$ cat src/rtl/cpu_clk_pkg.sv
// Shared definitions for the CPU run-control block: switch encodings and
// the push-button debounce state machine encoding.
package cpu_clk_pkg;

  localparam logic [1:0] MODE_STOP = 2'b00;
  localparam logic [1:0] MODE_SLOW = 2'b01;
  localparam logic [1:0] MODE_STEP = 2'b10;
  localparam logic [1:0] MODE_FAST = 2'b11;

  typedef enum logic [1:0] {
    IDLE,
    WAIT_PRESS,
    PRESSED,
    WAIT_RELEASE
  } db_state_t;

endpackage

$ cat src/rtl/btn_debounce.sv
// Synchronises a bouncy push-button and emits a single-cycle pulse once the
// press has been stable for DEBOUNCE_CYCLES; the release must also be stable.
module btn_debounce
  import cpu_clk_pkg::*;
#(
  parameter int DEBOUNCE_CYCLES = 1_000_000
) (
  input  logic clk,
  input  logic reset,
  input  logic btn_raw,
  output logic pulse
);

  localparam int CNT_BITS = (DEBOUNCE_CYCLES > 1) ? $clog2(DEBOUNCE_CYCLES) : 1;
  localparam logic [CNT_BITS-1:0] CNT_LAST = CNT_BITS'(DEBOUNCE_CYCLES - 1);

  logic                btn_meta;
  logic                btn_sync;
  logic [CNT_BITS-1:0] cnt;
  db_state_t           state;

  always_ff @(posedge clk or posedge reset) begin
    if (reset) begin
      btn_meta <= 1'b0;
      btn_sync <= 1'b0;
    end else begin
      btn_meta <= btn_raw;
      btn_sync <= btn_meta;
    end
  end

  // pulse is set on the transition into PRESSED so it is high exactly while in PRESSED
  always_ff @(posedge clk or posedge reset) begin
    if (reset) begin
      state <= IDLE;
      cnt   <= '0;
      pulse <= 1'b0;
    end else begin
      pulse <= 1'b0;
      case (state)
        IDLE: begin
          if (btn_sync) begin
            cnt   <= '0;
            state <= WAIT_PRESS;
          end
        end
        WAIT_PRESS: begin
          if (!btn_sync) begin
            state <= IDLE;
          end else if (cnt == CNT_LAST) begin
            state <= PRESSED;
            pulse <= 1'b1;
          end else begin
            cnt <= cnt + 1'b1;
          end
        end
        PRESSED: begin
          cnt   <= '0;
          state <= WAIT_RELEASE;
        end
        WAIT_RELEASE: begin
          if (btn_sync) begin
            cnt <= '0;
          end else if (cnt == CNT_LAST) begin
            state <= IDLE;
          end else begin
            cnt <= cnt + 1'b1;
          end
        end
        default: begin
          cnt   <= '0;
          state <= IDLE;
        end
      endcase
    end
  end

endmodule

$ cat src/rtl/cpu_clk_ctrl.sv
// CPU run control: turns the 1 Hz square wave, step button and mode switches
// into a single-cycle clock enable on clk and counts the enabled cycles.
module cpu_clk_ctrl
  import cpu_clk_pkg::*;
#(
  parameter int DEBOUNCE_CYCLES = 1_000_000,
  parameter int CNT_W           = 32
) (
  input  logic             clk,
  input  logic             reset,
  input  logic             clk_slow,
  input  logic             step_btn,
  input  logic [1:0]       mode,
  input  logic             halt,
  output logic             cpu_ce,
  output logic [CNT_W-1:0] cycle_cnt
);

  logic       slow_meta;
  logic       sync_slow;
  logic       slow_d;
  logic [1:0] mode_meta;
  logic [1:0] sync_mode;
  logic       slow_tick;
  logic       step_pulse;
  logic       ce_next;

  always_ff @(posedge clk or posedge reset) begin
    if (reset) begin
      slow_meta <= 1'b0;
      sync_slow <= 1'b0;
      slow_d    <= 1'b0;
      mode_meta <= MODE_STOP;
      sync_mode <= MODE_STOP;
    end else begin
      slow_meta <= clk_slow;
      sync_slow <= slow_meta;
      slow_d    <= sync_slow;
      mode_meta <= mode;
      sync_mode <= mode_meta;
    end
  end

  // only rising edges of the slow clock produce a tick
  assign slow_tick = sync_slow & ~slow_d;

  btn_debounce #(
    .DEBOUNCE_CYCLES(DEBOUNCE_CYCLES)
  ) u_btn_debounce (
    .clk     (clk),
    .reset   (reset),
    .btn_raw (step_btn),
    .pulse   (step_pulse)
  );

  // unselected ticks and pulses simply fall through and are lost
  always_comb begin
    ce_next = 1'b0;
    if (!halt) begin
      case (sync_mode)
        MODE_STOP: ce_next = 1'b0;
        MODE_SLOW: ce_next = slow_tick;
        MODE_STEP: ce_next = step_pulse;
        MODE_FAST: ce_next = 1'b1;
        default:   ce_next = 1'b0;
      endcase
    end
  end

  always_ff @(posedge clk or posedge reset) begin
    if (reset) begin
      cpu_ce    <= 1'b0;
      cycle_cnt <= '0;
    end else begin
      cpu_ce <= ce_next;
      if (cpu_ce) begin
        cycle_cnt <= cycle_cnt + 1'b1;
      end
    end
  end

endmodule

$ cat config.mk
export PLATFORM = ihp-sg13g2
export DESIGN_NAME = cpu_clk_ctrl
export DESIGN_NICKNAME = d
export VERILOG_FILES = /design/src/rtl/cpu_clk_pkg.sv /design/src/rtl/btn_debounce.sv /design/src/rtl/cpu_clk_ctrl.sv
export SDC_FILE = /design/constraint.sdc
export NUM_CORES = 1
export LEC_CHECK = 0
export BUFFER_PORTS_ARGS = -buffer_cell sg13g2_buf_2
export CORE_AREA = 22 22 122 125
export CTS_BUF_LIST = sg13g2_buf_8 sg13g2_buf_16
export DETAILED_ROUTE_END_ITERATION = 10
export DIE_AREA = 0 0 144 147
export GPL_TIMING_DRIVEN = 0
export PLACE_DENSITY = 0.77
export SLEW_MARGIN = 20
export SYNTH_ARGS = -nofsm -noshare
export SYNTH_HDL_FRONTEND = slang
export SYNTH_SLANG_ARGS = --single-unit
$ cat constraint.sdc
create_clock -name clk -period 1.8 [get_ports clk]
set_input_delay 0.09 -clock clk [delete_from_list [all_inputs] [get_ports clk]]
set_output_delay 0.09 -clock clk [all_outputs]
set_load 0.03 [all_outputs]
# Word level (Yosys, flattened, before mapping)
# Cells that the tools add are included.
# totals
ff_bits	65
out_inout_bits	33
word_cells	48
# op_classes
add_sub_neg	2
eq_ne	12
n_mux	16
bitwise	2
reduce_logical	4
# op_table
op	n
2-to-1 mux 20 bit	4
one-hot mux 20 bit (4 select lines)	1
adder 32 x 1 -> 32 bit (second input constant)	1
adder 20 x 1 -> 20 bit (second input constant)	1
equality test 20 bit (second input constant)	1
2-to-1 mux 2 bit	5
equality test 2 bit (second input constant)	4
one-hot mux 2 bit (4 select lines)	1
inequality test 2 x 1 -> 1 bit (second input constant)	3
equality test 2 x 1 -> 1 bit (second input constant)	2
zero test 2 bit	2
2-to-1 mux 1 bit	4
one-hot mux 1 bit (4 select lines)	1
AND reduction 4 bit	1
inequality test 3 bit (second input constant)	1
inequality test 2 bit (second input constant)	1
AND reduction 2 bit	1
AND 1 bit	1
NOT 1 bit	1

# Longest topological paths before layout
# depth
depth_word	4
depth_mapped	7
ltp_nobuf	5

# Hierarchy
# From an unflattened synthesis, not the netlist that was laid out.
# hier_totals
cells_unflattened	276
hier_area_um2	5385.1
# modules_own_cells
module	n_inst	cells_per_inst	area_each_um2
cpu_clk_ctrl	1	129	3011.9
btn_debounce	1	147	2373.2

# Worst setup path after synthesis
# Ideal clock, no wire load.
# synth_timing
path_kind	reg-to-reg
startpoint	reg cycle_cnt[0]
endpoint	reg cycle_cnt[31]
setup_ns	0.126
arrival_time_ns	1.241
required_time_ns	1.674
setup_slack_ns	0.433
stages_incl_launch_ff	8
n_path_buf	2
synth_period_minus_slack_ns	1.367
path_cell_list	dfrbpq_1 -> and4_1 -> buf_4 -> nand3_1 -> buf_4 -> nor4_2 -> nand4_1 -> xnor2_1
# synth_via
elab_chain_cells	1
# synth_lines
element	line	rtl
from (decl)	cpu_clk_ctrl.sv:16	output logic [CNT_W-1:0] cycle_cnt
from (signal assigned)	cpu_clk_ctrl.sv:77	cycle_cnt <= cycle_cnt + 1'b1;
adder 32 x 1 -> 32 bit	cpu_clk_ctrl.sv:77	
# No other way between the ends.
# A chain may end at the register's enable or synchronous reset.

# Worst setup path after layout
# layout_timing
startpoint	reg u_btn_debounce.btn_sync
endpoint	reg u_btn_debounce.cnt[9]
# layout_via
elab_chain_cells	2
word_cells_on_any_way	5
# layout_lines
element	line	rtl
from (decl)	btn_debounce.sv:18	logic btn_sync;
from (signal assigned)	btn_debounce.sv:28	btn_sync <= btn_meta;
2-to-1 mux 20 bit / inequality test 2 x 1 -> 1 bit (equally long branches)	n/a	
one-hot mux 20 bit (4 select lines) / AND reduction 2 bit (equally long branches)	n/a	
to (signal assigned)	btn_debounce.sv:54	cnt <= cnt + 1'b1;
to (signal assigned)	btn_debounce.sv:67	cnt <= cnt + 1'b1;
to (decl)	btn_debounce.sv:19	logic [CNT_BITS-1:0] cnt;
# Several ways; a longest one is shown, not always the timed one.

==> flow_summary.ini <==
[status]
result_of_the_run = complete, but fails checks
failed_checks = max-fanout violations

[layout]
fin_nets = 363
area_growth_syn_to_layout_pct = 25.7
n_antenna_cell = 0
fillers = 444
share_of_post_route_cells_with_drive_strength_above_1_pct = 18.2
utilization_pct = 66.4

[detailed_routing]
detailedRoute.firstPassIterationCount = 4
ant_nets = 0
avgRoutedWirePerCell_um = 25.3
viasPerCell = 6.28
drc = 0
initialDrtViolationCount = 148
wl_um = 9350
vias = 2318

[floorplan]
floorplan.rows = 27
tap_cell_count = 0
die_height_um = 147
dieWidth_um = 144
design.die.area_mm2 = 0.0212
pin_count = 40
core-area_mm2 = 0.0102
floorplan.initialDensity_pct = 52.8

[timing]
final_period_minus_worst_setup_slack_ns = 1.62
final.setup.tns_ns = 0
tightestPinTransition_ns = 0.302
finalHoldViolCount = 0
fin_crit_sh_pct = 90.3
final_critical_path_setup_slack_ns = 0.175
fin_worst_skew_ns = 0.00447
drv_fanout = 1
hold_slack_ns = 0.191
maxSlewHeadroom_pct = 87.9
setup_viol = 0
rsz_0062_raised_after_global_routing = false
final-max-slew-violation-count = 0
max_clock_freq_mhz = 616

[grt]
residual_overflow_from_global_routing = 0
grt_pass1_vias = 2284
grt_start_max_net_pins = 17
wire_length_of_the_first_global_routing_pass_um = 15000
antenna_found_initial = 0
track_usage_pct = 6.27

[cts]
cts_num_sinks = 65
tritoncts = built
clock-root-buffer = sg13g2_buf_8
worst_skew_pair.late_latency_ns = 0.29
clockBufferDepth = 2
cts_buffers = 17
clk_pin_slew_ns = 0.03
h-tree-depth = 4

[synth]
synth.cells.most_frequent = sg13g2_dfrbpq_1, sg13g2_o21ai_1, sg13g2_xnor2_1, sg13g2_nand2_1, sg13g2_nand3_1
synth_sequential_area_ratio_pct = 59.1
synth_xor_xnor_area_share_pct = 9.16
synth_compound_gate_area_share_pct = 9.33
synth_seq_cells = 65
mappedNetlistNets = 284
post_synth_and_or_nand_nor_area_fraction_pct = 19.3
synth_comb_area_leader = simple AND/OR/NAND/NOR gates
postSynthCellCount = 277
post_synth_mux_area_share_pct = 0.674
synth_ff_type = sg13g2_dfrbpq_1
synth_most_common_cell = sg13g2_dfrbpq_1
yosys-top-cells-area = sg13g2_dfrbpq_1, sg13g2_xnor2_1, sg13g2_o21ai_1
synth_top_cell_by_area = sg13g2_dfrbpq_1
synth.avg_cell_area_um2 = 19.4
synth_cell_type_count = 30
synth_top_area_share_pct = 59.1
synth-warning-count = 1
syn_area_mm2 = 0.00539

[worst_setup_path]
critical_path_rt_ns = 1.95
timing.critical_path.slowest_cell_delay_ns = 0.23
cp.arrival_ns = 1.78
critPathKind = reg2reg
setup.worst_path.end_class = flip-flop
path_cells = buf_2 > buf_1 > xor2_1 > nand2_1 > buf_1 > buf_1 > a21oi_1 > o21ai_1 > o21ai_1
critPathLaunchType = flip-flop
critPathMostFrequentCell = sg13g2_buf_1
cp_slowest_cell = sg13g2_xor2_1
reg2reg_setup_slack_ns = 0.18
worst-path-max-fanout = 8

[worst_hold_path]
worst_hold_path_type = reg2reg

[flow_run]
max-cap-violations = 0

[pwr]
leakagePower_uw = 0.270
peakVddDrop_mv = 5.53
pwr_density_mw_per_mm2 = 614

[placed_design]
place_congestion = 0.522
place_hpwl_um = 6400
port-buffer-count = 39
preCtsSetupSlack_ns = 0.259
worst max-delay path: cells and delay by family (launching register included):
family                 cells  cell delay, ns
flip-flops                 1            0.17
XOR/XNOR                   1            0.23
AND/OR/NAND/NOR            1            0.23
buffers and inverters      4            0.55
AO/OA/AOI/OAI              3            0.31
kinds of logic (layout without fill, tap and decap cells):
logic type,count (synthesis),count (layout)
buffers and inverters,17,109
DFF,65,65
xor gates and xnor gates,34,34
and+or+nand+nor,108,108
AOI/OAI and AO/OA,51,51
muxes,2,2
power breakdown:
| group | total (µW) | internal (µW) | switching (µW) |
|---|---|---|---|
| registers | 2090 | 2040 | 52.8 |
| clock network | 1870 | 1350 | 520 |
| logic | 194 | 72.0 | 122 |
| total | 4160 | 3460 | 695 |
final timing paths:
path,startpoint,endpoint,cells after the start
max reg2reg,u_btn_debounce.btn_sync,u_btn_debounce.cnt[9],9
max in group asynchronous,reset,u_btn_debounce.cnt[19],6
max,u_btn_debounce.btn_sync,u_btn_debounce.cnt[9],9
min reg2reg,mode_meta[1],sync_mode[1],0
min,mode_meta[1],sync_mode[1],0
min in group asynchronous,reset,u_btn_debounce.cnt[9],3
registers in the layout, summed over array words and instances (netlist names):
signal and flops:
u_btn_debounce.pulse 1, slow_meta 1, u_btn_debounce.cnt 20, slow_d 1, u_btn_debounce.state 2, cpu_ce 1, u_btn_debounce.btn_sync 1, sync_mode 2
sync_slow 1, mode_meta 2, cycle_cnt 32, u_btn_debounce.btn_meta 1
cell usage in the layout (no fill, tap or decap), types with 2 or more instances in the layout:
cell,instances
sg13g2_nor2b_1,4
sg13g2_nand2b_1,5
sg13g2_nor3_1,6
sg13g2_nand3_1,21
sg13g2_a22oi_1,3
sg13g2_nor4_2,2
sg13g2_xor2_1,10
sg13g2_nor2_1,9
sg13g2_dfrbpq_1,65
sg13g2_o21ai_1,26
sg13g2_dlygate4sd3_1,5
sg13g2_xnor2_1,24
sg13g2_nor4_1,4
sg13g2_buf_2,42
sg13g2_mux2_1,2
sg13g2_buf_4,2
sg13g2_and3_1,3
sg13g2_a21oi_1,13
sg13g2_a21o_1,8
sg13g2_and2_1,6
sg13g2_inv_1,24
sg13g2_buf_1,19
sg13g2_or2_1,3
sg13g2_nand4_1,12
sg13g2_nand2_1,23
sg13g2_nor3_2,2
sg13g2_and4_1,5
sg13g2_buf_16,16
layout make-up:
class                      instances  area [µm²]  share of cell area, %
buffer                             8        78.0                   1.15
clock buffer                      17         749                   11.1
clock inverter                    15        81.6                   1.21
inverter                           9        49.0                  0.724
multi-input combinational        195        2070                   30.6
sequential                        65        3180                   47.1
timing repair buffer              60         552                   8.15
per-stage QoR:
step	power, µW	area, µm²	std cells
after CTS	4180	6770	369
after floorplan	2210	5390	277
after detailed placement	2290	5860	332
after global routing	4280	6770	369
after global placement	2280	5740	316
final	4160	6770	369
per-layer routing:
metal	routed length, µm	GRT usage [%]	part of all wire, %
Metal2	5330	17.2	57
Metal3	3820	8.92	41
Metal4	203	0.0888	2.2
Metal5	0	0	0
repair_timing:
| item | 4_1_cts | 5_1_grt |
|---|---|---|
| hold endpoints to repair | 5 | 0 |
| gates resized for setup | 0 | 0 |
| setup buffers | 0 | 0 |
| hold buffers | 5 | 0 |
Power figures use the tool's default switching activity.
